File: src/rtl/trackball_quad_decoder_pkg.sv
// Shared types and decode helpers for the trackball quadrature decoder.
package trackball_pkg;

  typedef enum logic [1:0] {
    STEP_NONE    = 2'd0,
    STEP_POS     = 2'd1,
    STEP_NEG     = 2'd2,
    STEP_ILLEGAL = 2'd3
  } step_t;

  localparam logic MODE_QUAD   = 1'b0;
  localparam logic MODE_DIRCLK = 1'b1;

  // Glitch-filter counter width; covers FILTER_LEN up to 15.
  localparam int unsigned FLT_CNT_W = 4;

  // Gray-code step between two {A,B} samples: 00->01->11->10->00 is positive.
  function automatic step_t quad_step(input logic [1:0] prev, input logic [1:0] cur);
    if (cur == prev)                return STEP_NONE;
    if ((cur ^ prev) == 2'b11)      return STEP_ILLEGAL;
    if (cur == {prev[0], ~prev[1]}) return STEP_POS;
    return STEP_NEG;
  endfunction

  // Cocktail flip swaps the sign of a real step, leaves none/illegal alone.
  function automatic step_t flip_step(input step_t s, input logic flip);
    if (flip && (s == STEP_POS)) return STEP_NEG;
    if (flip && (s == STEP_NEG)) return STEP_POS;
    return s;
  endfunction

endpackage

File: src/rtl/trackball_quad_decoder_if.sv
// Snapshot handshake between the game CPU read path and the decoder.
interface trackball_quad_decoder_if #(
  parameter int unsigned CNT_W = 4
) ();

  logic             snap_req_i;
  logic             clr_on_snap_i;
  logic             snap_valid_o;
  logic [CNT_W-1:0] snap_x_o;
  logic [CNT_W-1:0] snap_y_o;

  modport master (
    output snap_req_i,
    output clr_on_snap_i,
    input  snap_valid_o,
    input  snap_x_o,
    input  snap_y_o
  );

  modport slave (
    input  snap_req_i,
    input  clr_on_snap_i,
    output snap_valid_o,
    output snap_x_o,
    output snap_y_o
  );

endinterface

File: src/rtl/trackball_quad_decoder_quad_axis.sv
// One trackball axis: 2-FF sync, per-bit glitch filter, step decode, position counter.
module quad_axis
  import trackball_pkg::*;
#(
  parameter int unsigned FILTER_LEN = 4,
  parameter int unsigned CNT_W      = 4
) (
  input  logic             clk_sys,
  input  logic             reset,
  input  logic             a_i,
  input  logic             b_i,
  input  logic             armed_i,
  input  logic             mode_i,
  input  logic             flip_i,
  input  logic             clr_i,
  output step_t            step_c_o,
  output logic [CNT_W-1:0] count_o
);

  // Bit 1 carries A, bit 0 carries B.
  logic [1:0]                sync1_q, sync2_q;
  logic [1:0]                filt_q, filt_d;
  logic [1:0]                prev_q, prev_d;
  logic [1:0][FLT_CNT_W-1:0] fcnt_q, fcnt_d;
  logic [CNT_W-1:0]          count_q, count_d;
  step_t                     raw_step;

  // Filter: accept a bit once it has differed for FILTER_LEN cycles; track directly while unarmed.
  always_comb begin
    filt_d = filt_q;
    fcnt_d = fcnt_q;
    prev_d = filt_q;
    if (!armed_i) begin
      filt_d = sync2_q;
      prev_d = sync2_q;
      fcnt_d = '0;
    end else begin
      for (int i = 0; i < 2; i++) begin
        if (sync2_q[i] == filt_q[i]) begin
          fcnt_d[i] = '0;
        end else if (FLT_CNT_W'(fcnt_q[i] + FLT_CNT_W'(1)) == FLT_CNT_W'(FILTER_LEN)) begin
          filt_d[i] = sync2_q[i];
          fcnt_d[i] = '0;
        end else begin
          fcnt_d[i] = fcnt_q[i] + FLT_CNT_W'(1);
        end
      end
    end
  end

  // Step decode from previous vs current filtered sample, then counter update.
  always_comb begin
    raw_step = STEP_NONE;
    if (mode_i == MODE_DIRCLK) begin
      if (prev_q[0] != filt_q[0]) raw_step = filt_q[1] ? STEP_POS : STEP_NEG;
    end else begin
      raw_step = quad_step(prev_q, filt_q);
    end
    step_c_o = armed_i ? flip_step(raw_step, flip_i) : STEP_NONE;

    count_d = clr_i ? '0 : count_q;
    case (step_c_o)
      STEP_POS: count_d = count_d + CNT_W'(1);
      STEP_NEG: count_d = count_d - CNT_W'(1);
      default:  count_d = count_d;
    endcase
  end

  // Axis state registers.
  always_ff @(posedge clk_sys) begin
    if (reset) begin
      sync1_q <= '0;
      sync2_q <= '0;
      filt_q  <= '0;
      prev_q  <= '0;
      fcnt_q  <= '0;
      count_q <= '0;
    end else begin
      sync1_q <= {a_i, b_i};
      sync2_q <= sync1_q;
      filt_q  <= filt_d;
      prev_q  <= prev_d;
      fcnt_q  <= fcnt_d;
      count_q <= count_d;
    end
  end

  assign count_o = count_q;

endmodule

File: src/rtl/trackball_quad_decoder.sv
// Two-axis trackball decoder: arming, snapshot capture, direction and error aggregation.
module trackball_quad_decoder
  import trackball_pkg::*;
#(
  parameter int unsigned FILTER_LEN = 4,
  parameter int unsigned CNT_W      = 4,
  parameter int unsigned ARM_LEN    = 8
) (
  input  logic                     clk_sys,
  input  logic                     reset,
  input  logic [1:0]               quad_a_i,
  input  logic [1:0]               quad_b_i,
  input  logic                     dirclk_mode_i,
  input  logic                     flip_i,
  trackball_quad_decoder_if.slave  snap_if,
  output logic [1:0]               dir_o,
  output logic [CNT_W-1:0]         count_x_o,
  output logic [CNT_W-1:0]         count_y_o,
  output logic                     err_o,
  output logic [7:0]               err_cnt_o
);

  localparam int unsigned ARM_W = $clog2(ARM_LEN + 1);

  logic             armed_q, armed_d;
  logic [ARM_W-1:0] arm_cnt_q, arm_cnt_d;
  logic             mode_q;
  logic             snap_valid_q;
  logic [CNT_W-1:0] snap_x_q, snap_x_d, snap_y_q, snap_y_d;
  logic [1:0]       dir_q, dir_d;
  logic             err_q, err_d;
  logic [7:0]       err_cnt_q, err_cnt_d;
  logic             clr_c;
  step_t            step_x_c, step_y_c;
  logic [CNT_W-1:0] cnt_x, cnt_y;

  assign clr_c = snap_if.snap_req_i & snap_if.clr_on_snap_i;

  quad_axis #(.FILTER_LEN(FILTER_LEN), .CNT_W(CNT_W)) u_axis_x (
    .clk_sys  (clk_sys),
    .reset    (reset),
    .a_i      (quad_a_i[0]),
    .b_i      (quad_b_i[0]),
    .armed_i  (armed_q),
    .mode_i   (mode_q),
    .flip_i   (flip_i),
    .clr_i    (clr_c),
    .step_c_o (step_x_c),
    .count_o  (cnt_x)
  );

  quad_axis #(.FILTER_LEN(FILTER_LEN), .CNT_W(CNT_W)) u_axis_y (
    .clk_sys  (clk_sys),
    .reset    (reset),
    .a_i      (quad_a_i[1]),
    .b_i      (quad_b_i[1]),
    .armed_i  (armed_q),
    .mode_i   (mode_q),
    .flip_i   (flip_i),
    .clr_i    (clr_c),
    .step_c_o (step_y_c),
    .count_o  (cnt_y)
  );

  // Arming window, restarted on any decode-mode change; snapshot, dir and error next-state.
  always_comb begin
    armed_d   = armed_q;
    arm_cnt_d = arm_cnt_q;
    if (dirclk_mode_i != mode_q) begin
      armed_d   = 1'b0;
      arm_cnt_d = '0;
    end else if (!armed_q) begin
      if (arm_cnt_q == ARM_W'(ARM_LEN - 1)) begin
        armed_d   = 1'b1;
        arm_cnt_d = '0;
      end else begin
        arm_cnt_d = arm_cnt_q + ARM_W'(1);
      end
    end

    snap_x_d = snap_x_q;
    snap_y_d = snap_y_q;
    if (snap_if.snap_req_i) begin
      snap_x_d = cnt_x;
      snap_y_d = cnt_y;
    end

    dir_d = dir_q;
    if (step_x_c == STEP_POS) dir_d[0] = 1'b1;
    if (step_x_c == STEP_NEG) dir_d[0] = 1'b0;
    if (step_y_c == STEP_POS) dir_d[1] = 1'b1;
    if (step_y_c == STEP_NEG) dir_d[1] = 1'b0;

    err_d     = (step_x_c == STEP_ILLEGAL) || (step_y_c == STEP_ILLEGAL);
    err_cnt_d = err_cnt_q;
    if (err_d && (err_cnt_q != 8'hFF)) err_cnt_d = err_cnt_q + 8'd1;
  end

  // Top-level registers; reset also drops any pending snapshot.
  always_ff @(posedge clk_sys) begin
    if (reset) begin
      armed_q      <= 1'b0;
      arm_cnt_q    <= '0;
      mode_q       <= 1'b0;
      snap_valid_q <= 1'b0;
      snap_x_q     <= '0;
      snap_y_q     <= '0;
      dir_q        <= '0;
      err_q        <= 1'b0;
      err_cnt_q    <= '0;
    end else begin
      armed_q      <= armed_d;
      arm_cnt_q    <= arm_cnt_d;
      mode_q       <= dirclk_mode_i;
      snap_valid_q <= snap_if.snap_req_i;
      snap_x_q     <= snap_x_d;
      snap_y_q     <= snap_y_d;
      dir_q        <= dir_d;
      err_q        <= err_d;
      err_cnt_q    <= err_cnt_d;
    end
  end

  assign snap_if.snap_valid_o = snap_valid_q;
  assign snap_if.snap_x_o     = snap_x_q;
  assign snap_if.snap_y_o     = snap_y_q;
  assign dir_o                = dir_q;
  assign count_x_o            = cnt_x;
  assign count_y_o            = cnt_y;
  assign err_o                = err_q;
  assign err_cnt_o            = err_cnt_q;

endmodule

File: src/flat_wrapper.sv
// flat-port wrapper written by rule: the top's interface ports become plain ports
module trackball_quad_decoder_flat import trackball_pkg::*;
#(
  parameter int unsigned FILTER_LEN = 4,
  parameter int unsigned CNT_W      = 4,
  parameter int unsigned ARM_LEN    = 8
)
  (clk_sys, reset, quad_a_i, quad_b_i, dirclk_mode_i, flip_i, dir_o, count_x_o, count_y_o, err_o, err_cnt_o, snap_if_snap_req_i, snap_if_clr_on_snap_i, snap_if_snap_valid_o, snap_if_snap_x_o, snap_if_snap_y_o);
  trackball_quad_decoder_if #(.CNT_W(CNT_W)) snap_if_i ();
  input  logic clk_sys;
  input  logic reset;
  input  logic [1:0] quad_a_i;
  input  logic [1:0] quad_b_i;
  input  logic dirclk_mode_i;
  input  logic flip_i;
  output logic [1:0] dir_o;
  output logic [CNT_W-1:0] count_x_o;
  output logic [CNT_W-1:0] count_y_o;
  output logic err_o;
  output logic [7:0] err_cnt_o;
  input wire logic [$bits(snap_if_i.snap_req_i)-1:0] snap_if_snap_req_i;
  input wire logic [$bits(snap_if_i.clr_on_snap_i)-1:0] snap_if_clr_on_snap_i;
  output wire logic [$bits(snap_if_i.snap_valid_o)-1:0] snap_if_snap_valid_o;
  output wire logic [$bits(snap_if_i.snap_x_o)-1:0] snap_if_snap_x_o;
  output wire logic [$bits(snap_if_i.snap_y_o)-1:0] snap_if_snap_y_o;
  assign snap_if_i.snap_req_i = snap_if_snap_req_i;
  assign snap_if_i.clr_on_snap_i = snap_if_clr_on_snap_i;
  assign snap_if_snap_valid_o = snap_if_i.snap_valid_o;
  assign snap_if_snap_x_o = snap_if_i.snap_x_o;
  assign snap_if_snap_y_o = snap_if_i.snap_y_o;
  trackball_quad_decoder #(.FILTER_LEN(FILTER_LEN), .CNT_W(CNT_W), .ARM_LEN(ARM_LEN)) u_core (.clk_sys(clk_sys), .reset(reset), .quad_a_i(quad_a_i), .quad_b_i(quad_b_i), .dirclk_mode_i(dirclk_mode_i), .flip_i(flip_i), .snap_if(snap_if_i), .dir_o(dir_o), .count_x_o(count_x_o), .count_y_o(count_y_o), .err_o(err_o), .err_cnt_o(err_cnt_o));
endmodule
File: config.mk
export PLATFORM = asap7
export DESIGN_NAME = trackball_quad_decoder_flat
export DESIGN_NICKNAME = d
export VERILOG_FILES = /design/src/rtl/trackball_quad_decoder_pkg.sv /design/src/rtl/trackball_quad_decoder_if.sv /design/src/rtl/trackball_quad_decoder_quad_axis.sv /design/src/rtl/trackball_quad_decoder.sv /design/src/flat_wrapper.sv
export SDC_FILE = /design/constraint.sdc
export NUM_CORES = 1
export LEC_CHECK = 0
export ABC_AREA = 1
export BUFFER_PORTS_ARGS = -buffer_cell BUFx2_ASAP7_75t_R
export CAP_MARGIN = 20
export CELL_PAD_IN_SITES_DETAIL_PLACEMENT = 1
export CELL_PAD_IN_SITES_GLOBAL_PLACEMENT = 1
export CORE_UTILIZATION = 47
export CORNER = WC
export DETAILED_ROUTE_END_ITERATION = 12
export HOLD_SLACK_MARGIN = 8.0
export PLACE_DENSITY_LB_ADDON = 0.1
export SETUP_SLACK_MARGIN = 20.0
export SLEW_MARGIN = 30
export SYNTH_ARGS = -nofsm -noshare
export SYNTH_HDL_FRONTEND = slang
export SYNTH_SLANG_ARGS = --single-unit
File: constraint.sdc
# times in ps, capacitances in fF
create_clock -name clk_sys -period 720 [get_ports clk_sys]
set_input_delay 72 -clock clk_sys [delete_from_list [all_inputs] [get_ports clk_sys]]
set_output_delay 72 -clock clk_sys [all_outputs]
set_load 0.5 [all_outputs]
==> results of run 1 <==
final timing paths:
path                                                 start                          to  slack, ps
worst max-delay path                         u_core.mode_q         u_core.err_cnt_o[2]        159
worst min-delay path                           quad_a_i[0]  u_core.u_axis_x.sync1_q[1]         26
worst max register to register               u_core.mode_q         u_core.err_cnt_o[2]        159
worst min register to register  u_core.u_axis_y.sync1_q[0]  u_core.u_axis_y.sync2_q[0]         63
placed cells by master, fill, tap and decap left out:
cell and instances:
BUFx2 54, NAND2x2 2, DFFHQNx1 66, XNOR2x1 1, INVx2 7, OA211x2 4
AO32x1 1, AND4x1 2, NAND2x1 30, OA21x2 38, OR3x1 9, XOR2x2 10
INVx3 2, NOR2x1 41, NOR3x1 2, AND2x2 22, XNOR2x2 5, NOR2x2 7
NAND3x1 2, AND3x1 18, INVx1 64, BUFx10 1, FAx1 2, XOR2x1 2
AND2x4 2, AOI21x1 20, BUFx4f 1, OR2x2 2, AOI22x1 2, OAI21x1 14
AO21x1 8
tightest hold or removal path, delay by kind of cell:
family,cells,cell delay [ps]
buffers and inverters,2,49
AND/OR/NAND/NOR,1,28
power groups by stage:
stage,Combinational (mW),Sequential (mW),Clock [mW]
2_1_floorplan,0.0110,0.0911,0
3_3_place_gp,0.0128,0.0912,0
3_5_place_dp,0.0130,0.0913,0
4_1_cts,0.0133,0.0876,0.0483
5_1_grt,0.0140,0.0877,0.0513
6_report,0.0131,0.0876,0.0471
stage by stage:
stage                     utilization [%]  total power [mW]  std cells  worst slack, ps
after floorplan                         -             0.102        397              202
after global routing                 53.8             0.153        515              130
after global placement               52.3             0.104        496              179
after detailed placement             52.3             0.104        496              168
final                                53.8             0.148        515              159
after CTS                            53.8             0.149        515              154
metal layers:
metal | vias to the layer above | GRT usage, % | share of wire [%]
M5 | 0 | 3.01 | 3.6
M3 | 88 | 13.9 | 48
M4 | 34 | 1.95 | 5.5
M7 | - | 0 | 0
M6 | 0 | 0 | 0
M1 | 1311 | - | -
M2 | 1620 | 14.7 | 42
final cells by class:
class | count | area (um^2) | share of cell area, %
Multi-Input combinational cell | 246 | 25.9 | 47.1
Sequential cell | 66 | 19.2 | 35.1
Timing Repair Buffer | 44 | 3.21 | 5.84
Inverter | 71 | 3.21 | 5.84
Tap cell | 74 | 2.16 | 3.93
Clock buffer | 12 | 1.05 | 1.91
Clock inverter | 2 | 0.146 | 0.266
timing repair:
action / in CTS / in global routing
hold buffers: 5 / 0
hold endpoints to repair: 5 / 0
setup buffers: 0 / 0
endpoints found under the setup margin: 0 / 0
cell usage after synthesis, types with 8 or more instances:
master and instances:
AND2x2 22, OAI21x1 14, AO21x1 8, BUFx2 12, XOR2x2 10, DFFHQNx1 66
AND3x1 18, INVx1 65, OR3x1 9, OA21x2 38, NAND2x1 30, NOR2x1 41
AOI21x1 20
kinds of logic (layout without fill, tap and decap cells):
kind of cell / after synthesis / count (layout) / share of synthesized area, %
flops: 66 / 66 / 38.9
buf+inv: 85 / 129 / 8.70
compound gates: 87 / 87 / 19.1
fa+ha+maj: 2 / 2 / 0.826
simple gates: 139 / 139 / 26.5
xor+xnor: 18 / 18 / 5.93
state kept, by name (all words and copies together), names as in the netlist:
name                         flops
u_core.u_axis_y.sync1_q          2
u_core.err_cnt_o                 8
u_core.dir_o                     2
u_core.mode_q                    1
u_core.u_axis_x.filt_q           2
u_core.u_axis_x.sync2_q          2
u_core.snap_if.snap_valid_o      1
u_core.snap_if.snap_x_o          4
u_core.armed_q                   1
u_core.u_axis_x.prev_q           2
u_core.err_o                     1
u_core.u_axis_x.count_o          4
u_core.u_axis_y.sync2_q          2
u_core.arm_cnt_q                 4
u_core.u_axis_y.fcnt_q           8
u_core.u_axis_y.count_o          4
u_core.u_axis_x.sync1_q          2
u_core.u_axis_x.fcnt_q           8
u_core.u_axis_y.prev_q           2
u_core.u_axis_y.filt_q           2
u_core.snap_if.snap_y_o          4
==> results.yml, run 1 <==
critical_path:
  crit_buf_inv: 1
  end_kind: "flop"
  cp_num_cells: 12
  cp_common_cell: "NOR2x2"
  required_ps: 791
  crit_path_cell_trace: "INVx1 -> NAND2x1 -> NOR2x1 -> AOI21x1 -> AND2x2 -> NOR2x2 -> AOI22x1 -> NOR2x2 -> NAND2x2 -> NOR2x2 -> AND2x4 -> NOR2x2"
  crit_family: "simple AND/OR/NAND/NOR gates"
  cp_slowest_cell: "DFFHQNx1"
  reg2reg_depth: 12
  cp-start-kind: "flop"
  crit_type: "reg -> reg"
  arrival_ps: 632
  slowest_delay_ps: 109
  worstPathMaxFanout: 10
clock_network:
  h-tree-depth: 3
  clock_path_buffers: 2
  cts.sinks: 66
  clk_pin_slew_worst_paths_ps: 50
  clk_latency_ps: 95
  numCtsBuffers: 9
  cts_resized: 0
  cts_tree: "built"
  clock-root-buffer: "BUFx2"
layout:
  num-fill-cells: 763
  design_area_um2: 54.9
  n_antenna_cell: 0
  final_layout_size_suffix_gt1_share_pct: 35.6
  syn2layout_area_growth_pct: 11.1
  fin_nets: 450
floorplan:
  core_um2: 102
  die_h_um: 12.3
  pin_count: 38
  die_area_um2: 150
  chipWidth_um: 12.3
  start_util_pct: 48.5
  rows: 37
global_route:
  grtUsageTotal_pct: 6.88
  grt_pass1_wl_um: 1340
  grt_max_degree: 27
  first_global_vias: 3185
  grt_overflow_total: 0
route:
  wl_m3_um: 377
  wl_per_cell_um: 1.51
  routed_via_density: 5.93
  drt-total-wl_um: 778
  route.antenna.remaining_nets: 0
  drc: 0
  first_iter_violations: 41
  route.m4.wl_um: 43
  wl_m2_um: 328
  firstDrtPassIters: 2
  via_count: 3053
synthesis:
  synthTopCellsByArea: "DFFHQNx1 39%, OA21x2 7.8%, NOR2x1 7.3%"
  syn_inst: 397
  synth_flop_cell: "DFFHQNx1"
  synth_area_per_cell_um2: 0.124
  ys_types: 30
  synth_top_area_share_pct: 38.9
  synth_largest_area_cell: "DFFHQNx1"
  syn_nets: 409
  yosysSeqAreaShare_pct: 38.9
  ys_seq_elements: 66
  syn-cell-area_um2: 49.4
  yosysWarningCount: 1
  synthArstFlopShare_pct: 0
timing:
  worst_hold_slack_ps: 26.3
  worst_pin_slew_ps: 195
  fmax_mhz: 1780
  fin_crit_sh_pct: 78.0
  slew_violations: 0
  slew_headroom_pct: 39.0
  final-hold-violation-count: 0
  clock_skew_ps: 8.98
  rsz0062_at_grt: "no"
  post-route-min-period_ps: 561
  setup_tns_ps: 0
  finalSetupViolCount: 0
place:
  post-dp-hpwl_um: 604
  placed_cell_area_um2: 53.3
  io_buffers: 37
  gp_congestion: 0.551
power:
  swShare_pct: 24.7
  p_comb_share_pct: 8.9
  p_int_mw: 0.111
  leakagePower_nw: 720
  p_sw_mw: 0.0366
  pwr_density_cell_mw_per_mm2: 2690
  vdd_drop_max_mv: 1.29
  seqPwrFrac_pct: 59.2
  pwr-share-clk_pct: 31.9
min_path:
  whs_path_depth: 3
  hold_path_class: "in -> reg"
run_status:
  outcome: "completed"
run:
  max_cap_viol_count: 0
(Power assumes the default switching activity.)
==> inputs of run 2 (changes only) <==
==> constraint.sdc (replaced) <==
# times in ps, capacitances in fF
create_clock -name clk_sys -period 580 [get_ports clk_sys]
set_input_delay 58 -clock clk_sys [delete_from_list [all_inputs] [get_ports clk_sys]]
set_output_delay 58 -clock clk_sys [all_outputs]
set_load 0.5 [all_outputs]
==> run 2 against run 1 <==
Highest routed layer unchanged. Critical path depth stayed put. Sequential share of layout area down 0.68 points. Setup slack got worse by 120 ps. Hold slack worse by 10 ps. Non-clock buffer count is 14 higher. Clock power rose by 20%. Fmax increased by 3.4%.
==> results.yml, run 2 (synthesis results as in run 1) <==
route:
  wl_per_cell_um: 1.49
  drt-total-wl_um: 793
  drc: 0
  routed_via_density: 5.85
  via_count: 3104
  route.antenna.remaining_nets: 0
  firstDrtPassIters: 3
  first_iter_violations: 44
critical_path:
  crit_type: "reg -> reg"
  cp_slowest_cell: "DFFHQNx2"
  slowest_delay_ps: 126
  required_ps: 656
  end_kind: "flop"
  crit_buf_inv: 2
  crit_family: "simple AND/OR/NAND/NOR gates"
  cp-start-kind: "flop"
  crit_path_cell_trace: "BUFx2 -> NAND2x1 -> NOR2x1 -> AOI21x1 -> AND2x2 -> NOR2x2 -> AOI22x1 -> NOR2x2 -> BUFx6f -> AND3x1 -> NOR2x1 -> AND2x4"
  worstPathMaxFanout: 6
  arrival_ps: 619
layout:
  final_cell_mix: "70 x BUFx2, 65 x DFFHQNx1, 64 x INVx1"
  fin_nets: 464
  num-fill-cells: 779
  final_util_pct: 54.9
  final_common_cell: "BUFx2"
  syn2layout_area_growth_pct: 13.3
  finalNonFillerCells: 531
  n_antenna_cell: 0
  final_layout_size_suffix_gt1_share_pct: 38.1
  register_area_um2: 19.3
  multi_input_area_um2: 25.9
clock_network:
  clk_pin_slew_worst_paths_ps: 49
  clock-root-buffer: "BUFx2"
  cts_tree: "built"
  h-tree-depth: 3
  numCtsBuffers: 9
  clock_path_buffers: 2
  clk_latency_ps: 95
  cts.sinks: 66
global_route:
  first_global_vias: 3251
  grtUsageTotal_pct: 6.84
  grt_overflow_total: 0
  grt_pass1_wl_um: 1330
  grt_max_degree: 21
floorplan:
  chipWidth_um: 12.3
  start_util_pct: 48.5
  rows: 37
  die_area_um2: 150
  core_um2: 102
  die_h_um: 12.3
  pin_count: 38
place:
  post-dp-hpwl_um: 607
  placed_cells: 498
  gp_congestion: 0.544
  dp_slack_ps: 30.2
  io_buffers: 37
timing:
  setup_tns_ps: 0
  worst_slack_ps: 37.1
  post-route-min-period_ps: 543
  finalSetupViolCount: 0
  worst_pin_slew_ps: 134
  fin_crit_sh_pct: 93.6
  slew_headroom_pct: 58.0
  clock_skew_ps: 9.12
  slew_violations: 0
  fmax_mhz: 1840
  worst_hold_slack_ps: 16.2
  final-hold-violation-count: 0
  rsz0062_at_grt: "yes"
run:
  max_cap_viol_count: 0
power:
  leakagePower_nw: 745
  vdd_drop_max_mv: 1.30
  pwr_density_cell_mw_per_mm2: 3250
run_status:
  outcome: "completed"
min_path:
  hold_path_class: "in -> reg"
[run 2: changes by cell type in the layout (fill, tap and decap cells not counted), sizes merged]
cell,before,now
BUF,56,72
[run 2: metrics by stage]
stage                     instance area (um^2)  power (mW)
final                                     56.0       0.182
after global routing                      56.0       0.188
after CTS                                 55.4       0.184
after detailed placement                  53.5       0.129
after global placement                    53.5       0.129
after floorplan                           49.4       0.126
[run 2: layout make-up]
| type | count | share of cell area [%] |
|---|---|---|
| Multi-Input combinational cell | 246 | 46.2 |
| Clock inverter | 2 | 0.260 |
| Timing Repair Buffer | 58 | 7.68 |
| Clock buffer | 14 | 1.90 |
| Inverter | 71 | 5.73 |
| Tap cell | 74 | 3.85 |
| Sequential cell | 66 | 34.4 |
[run 2: worst paths after layout]
check	start	end	slack (ps)	cells past startpoint
worst max-delay path	u_core.u_axis_x.filt_q[1]	u_core.err_cnt_o[6]	37	12
worst min-delay path	dirclk_mode_i	u_core.mode_q	16	4
worst max register to register	u_core.u_axis_x.filt_q[1]	u_core.err_cnt_o[6]	37	12
worst min register to register	u_core.u_axis_y.sync1_q[1]	u_core.u_axis_y.sync2_q[1]	66	1
[run 2: repair_timing]
item	in CTS	in global routing
hold endpoints to repair	5	2
endpoints found under the setup margin	2	2
pin swaps	0	2
setup buffers	3	5
hold buffers	7	2
resized for setup	1	0
[run 2: report_power, final]
part           switching (mW)  internal, mW
Combinational         0.00856       0.00787
Sequential            0.00124         0.107
Clock                  0.0357        0.0209
Total                  0.0455         0.136
[run 2: tightest hold or removal path: stages]
cell	delay [ps]
BUFx2	23
BUFx2	28
INVx1	15
NOR2x1	14
[run 2: layer usage]
metal  up-vias  track usage [%]  share of wire, %  wire length (um)
M6           0                0                 0                 0
M1        1341                -                 -                 -
M4          33             1.90               4.8                38
M2        1653             14.1                41               326
M5           0             3.07               4.3                34
M3          77             14.3                50               394
M7           -                0                 0                 0
==> inputs of run 3 (changes only) <==
--- a/config.mk
+++ b/config.mk
@@ -10,7 +10,7 @@
 export CAP_MARGIN = 20
 export CELL_PAD_IN_SITES_DETAIL_PLACEMENT = 1
 export CELL_PAD_IN_SITES_GLOBAL_PLACEMENT = 1
-export CORE_UTILIZATION = 47
+export CORE_UTILIZATION = 45
 export CORNER = WC
 export DETAILED_ROUTE_END_ITERATION = 12
 export HOLD_SLACK_MARGIN = 8.0
==> constraint.sdc (replaced) <==
# times in ps, capacitances in fF
create_clock -name clk_sys -period 660 [get_ports clk_sys]
set_input_delay 66 -clock clk_sys [delete_from_list [all_inputs] [get_ports clk_sys]]
set_output_delay 66 -clock clk_sys [all_outputs]
set_load 0.5 [all_outputs]
==> run 3 against run 2 <==
Critical path type unchanged. Clock skew is 0.79 ps higher. Combinational power is 14% lower. First-iteration DRC count rose by 41%. Hold slack improved by 6.2 ps. Sequential power fell by 12%.
==> results.yml, run 3 (synthesis results as in run 1) <==
route:
  first_iter_violations: 62
  route.m4.wl_um: 33
  wl_m2_um: 339
  firstDrtPassIters: 3
  drt-total-wl_um: 784
  wl_m3_um: 377
  via_count: 3096
  routed_via_density: 5.91
  route.antenna.remaining_nets: 0
  wl_per_cell_um: 1.50
  drc: 0
place:
  io_buffers: 37
  gp_congestion: 0.544
  post-dp-hpwl_um: 611
  placed_cell_area_um2: 53.5
global_route:
  grtUsageTotal_pct: 6.69
  grt_overflow_total: 0
  first_global_vias: 3140
  grt_max_degree: 18
  grt_pass1_wl_um: 1330
layout:
  multi_input_area_um2: 25.9
  n_antenna_cell: 0
  final_util_pct: 52.3
  final_layout_size_suffix_gt1_share_pct: 36.6
  register_area_um2: 19.2
  design_area_um2: 55.9
  syn2layout_area_growth_pct: 13.1
  final_cell_mix: "66 x DFFHQNx1, 64 x INVx1, 58 x BUFx2"
  fin_nets: 455
  num-fill-cells: 769
  final_common_cell: "DFFHQNx1"
floorplan:
  chipWidth_um: 12.5
  start_util_pct: 46.2
  pin_count: 38
  die_h_um: 12.5
  die_area_um2: 156
  core_um2: 107
  rows: 38
timing:
  post-route-min-period_ps: 559
  fmax_mhz: 1790
  rsz0062_at_grt: "no"
  worst_pin_slew_ps: 119
  slew_violations: 0
  worst_hold_slack_ps: 22.4
  final-hold-violation-count: 0
  clock_skew_ps: 9.91
  fin_crit_sh_pct: 84.8
  setup_tns_ps: 0
  finalSetupViolCount: 0
  slew_headroom_pct: 62.7
clock_network:
  h-tree-depth: 3
  clock-root-buffer: "BUFx2"
  cts_tree: "built"
  cts.sinks: 66
  clock_path_buffers: 2
  numCtsBuffers: 9
  clk_latency_ps: 97
  clk_pin_slew_worst_paths_ps: 51
critical_path:
  required_ps: 733
  cp_common_cell: "NOR2x2"
  end_kind: "flop"
  crit_path_cell_trace: "INVx1 -> NAND2x1 -> NOR2x1 -> AOI21x1 -> AND2x2 -> NOR2x2 -> AOI22x1 -> NOR2x2 -> NAND2x2 -> NOR2x2 -> AND2x4 -> NOR2x2"
  crit_family: "simple AND/OR/NAND/NOR gates"
  cp_slowest_cell: "DFFHQNx1"
  crit_type: "reg -> reg"
  worstPathMaxFanout: 10
  cp-start-kind: "flop"
  arrival_ps: 633
  slowest_delay_ps: 110
  crit_buf_inv: 1
run:
  max_cap_viol_count: 0
power:
  pwr_density_cell_mw_per_mm2: 3190
  p_total_mw: 0.178
  vdd_drop_max_mv: 1.51
  leakagePower_nw: 739
run_status:
  outcome: "completed"
min_path:
  hold_path_class: "in -> reg"
==> run 3: path summary, 6_finish.rpt <==
kind / from / end / slack (ps) / cells past startpoint
worst max-delay path: u_core.mode_q / u_core.err_cnt_o[2] / 101 / 12
worst min-delay path: dirclk_mode_i / u_core.mode_q / 22 / 4
worst max register to register: u_core.mode_q / u_core.err_cnt_o[2] / 101 / 12
worst min register to register: u_core.u_axis_y.sync1_q[0] / u_core.u_axis_y.sync2_q[0] / 72 / 1
==> run 3: timing repair <==
| item | in CTS | in global routing |
|---|---|---|
| setup buffers | 0 | 0 |
| resized for setup | 0 | 0 |
| hold endpoints to repair | 5 | 4 |
| hold buffers | 5 | 4 |
==> run 3: worst register-to-register path, stage by stage, from the launching register on <==
cell and delay [ps]:
DFFHQNx1 110, INVx1 54, NAND2x1 33, NOR2x1 28, AOI21x1 37, AND2x2 45
NOR2x2 25, AOI22x1 42, NOR2x2 50, NAND2x2 36, NOR2x2 27, AND2x4 38
NOR2x2 14
==> run 3: area by class of cell <==
class,instances,share of cell area [%]
clock inverter,2,0.261
inverter,71,5.74
multi-input combinational,246,46.3
tap,76,3.96
timing repair buffer,49,6.39
sequential,66,34.4
clock buffer,14,2.95
==> run 3: power breakdown <==
group	leakage, nW	internal [mW]	switching, mW
Clock	30.4	0.0349	0.0334
Combinational	537	0.00673	0.00729
Sequential	171	0.0941	0.00123
==> run 3: per-stage QoR <==
stage | cells | worst slack [ps]
6_report | 524 | 101
5_1_grt | 524 | 71.4
4_1_cts | 520 | 94.9
3_5_place_dp | 499 | 107
3_3_place_gp | 499 | 119
2_1_floorplan | 397 | 142
==> run 3: layer usage <==
metal	GRT usage, %	part of all wire [%]	vias to the layer above
M1	-	-	1322
M2	14.4	43	1663
M3	13.2	48	72
M4	2.12	4.2	39
M5	3.14	4.3	0
M6	0	0	0
M7	0	0	-
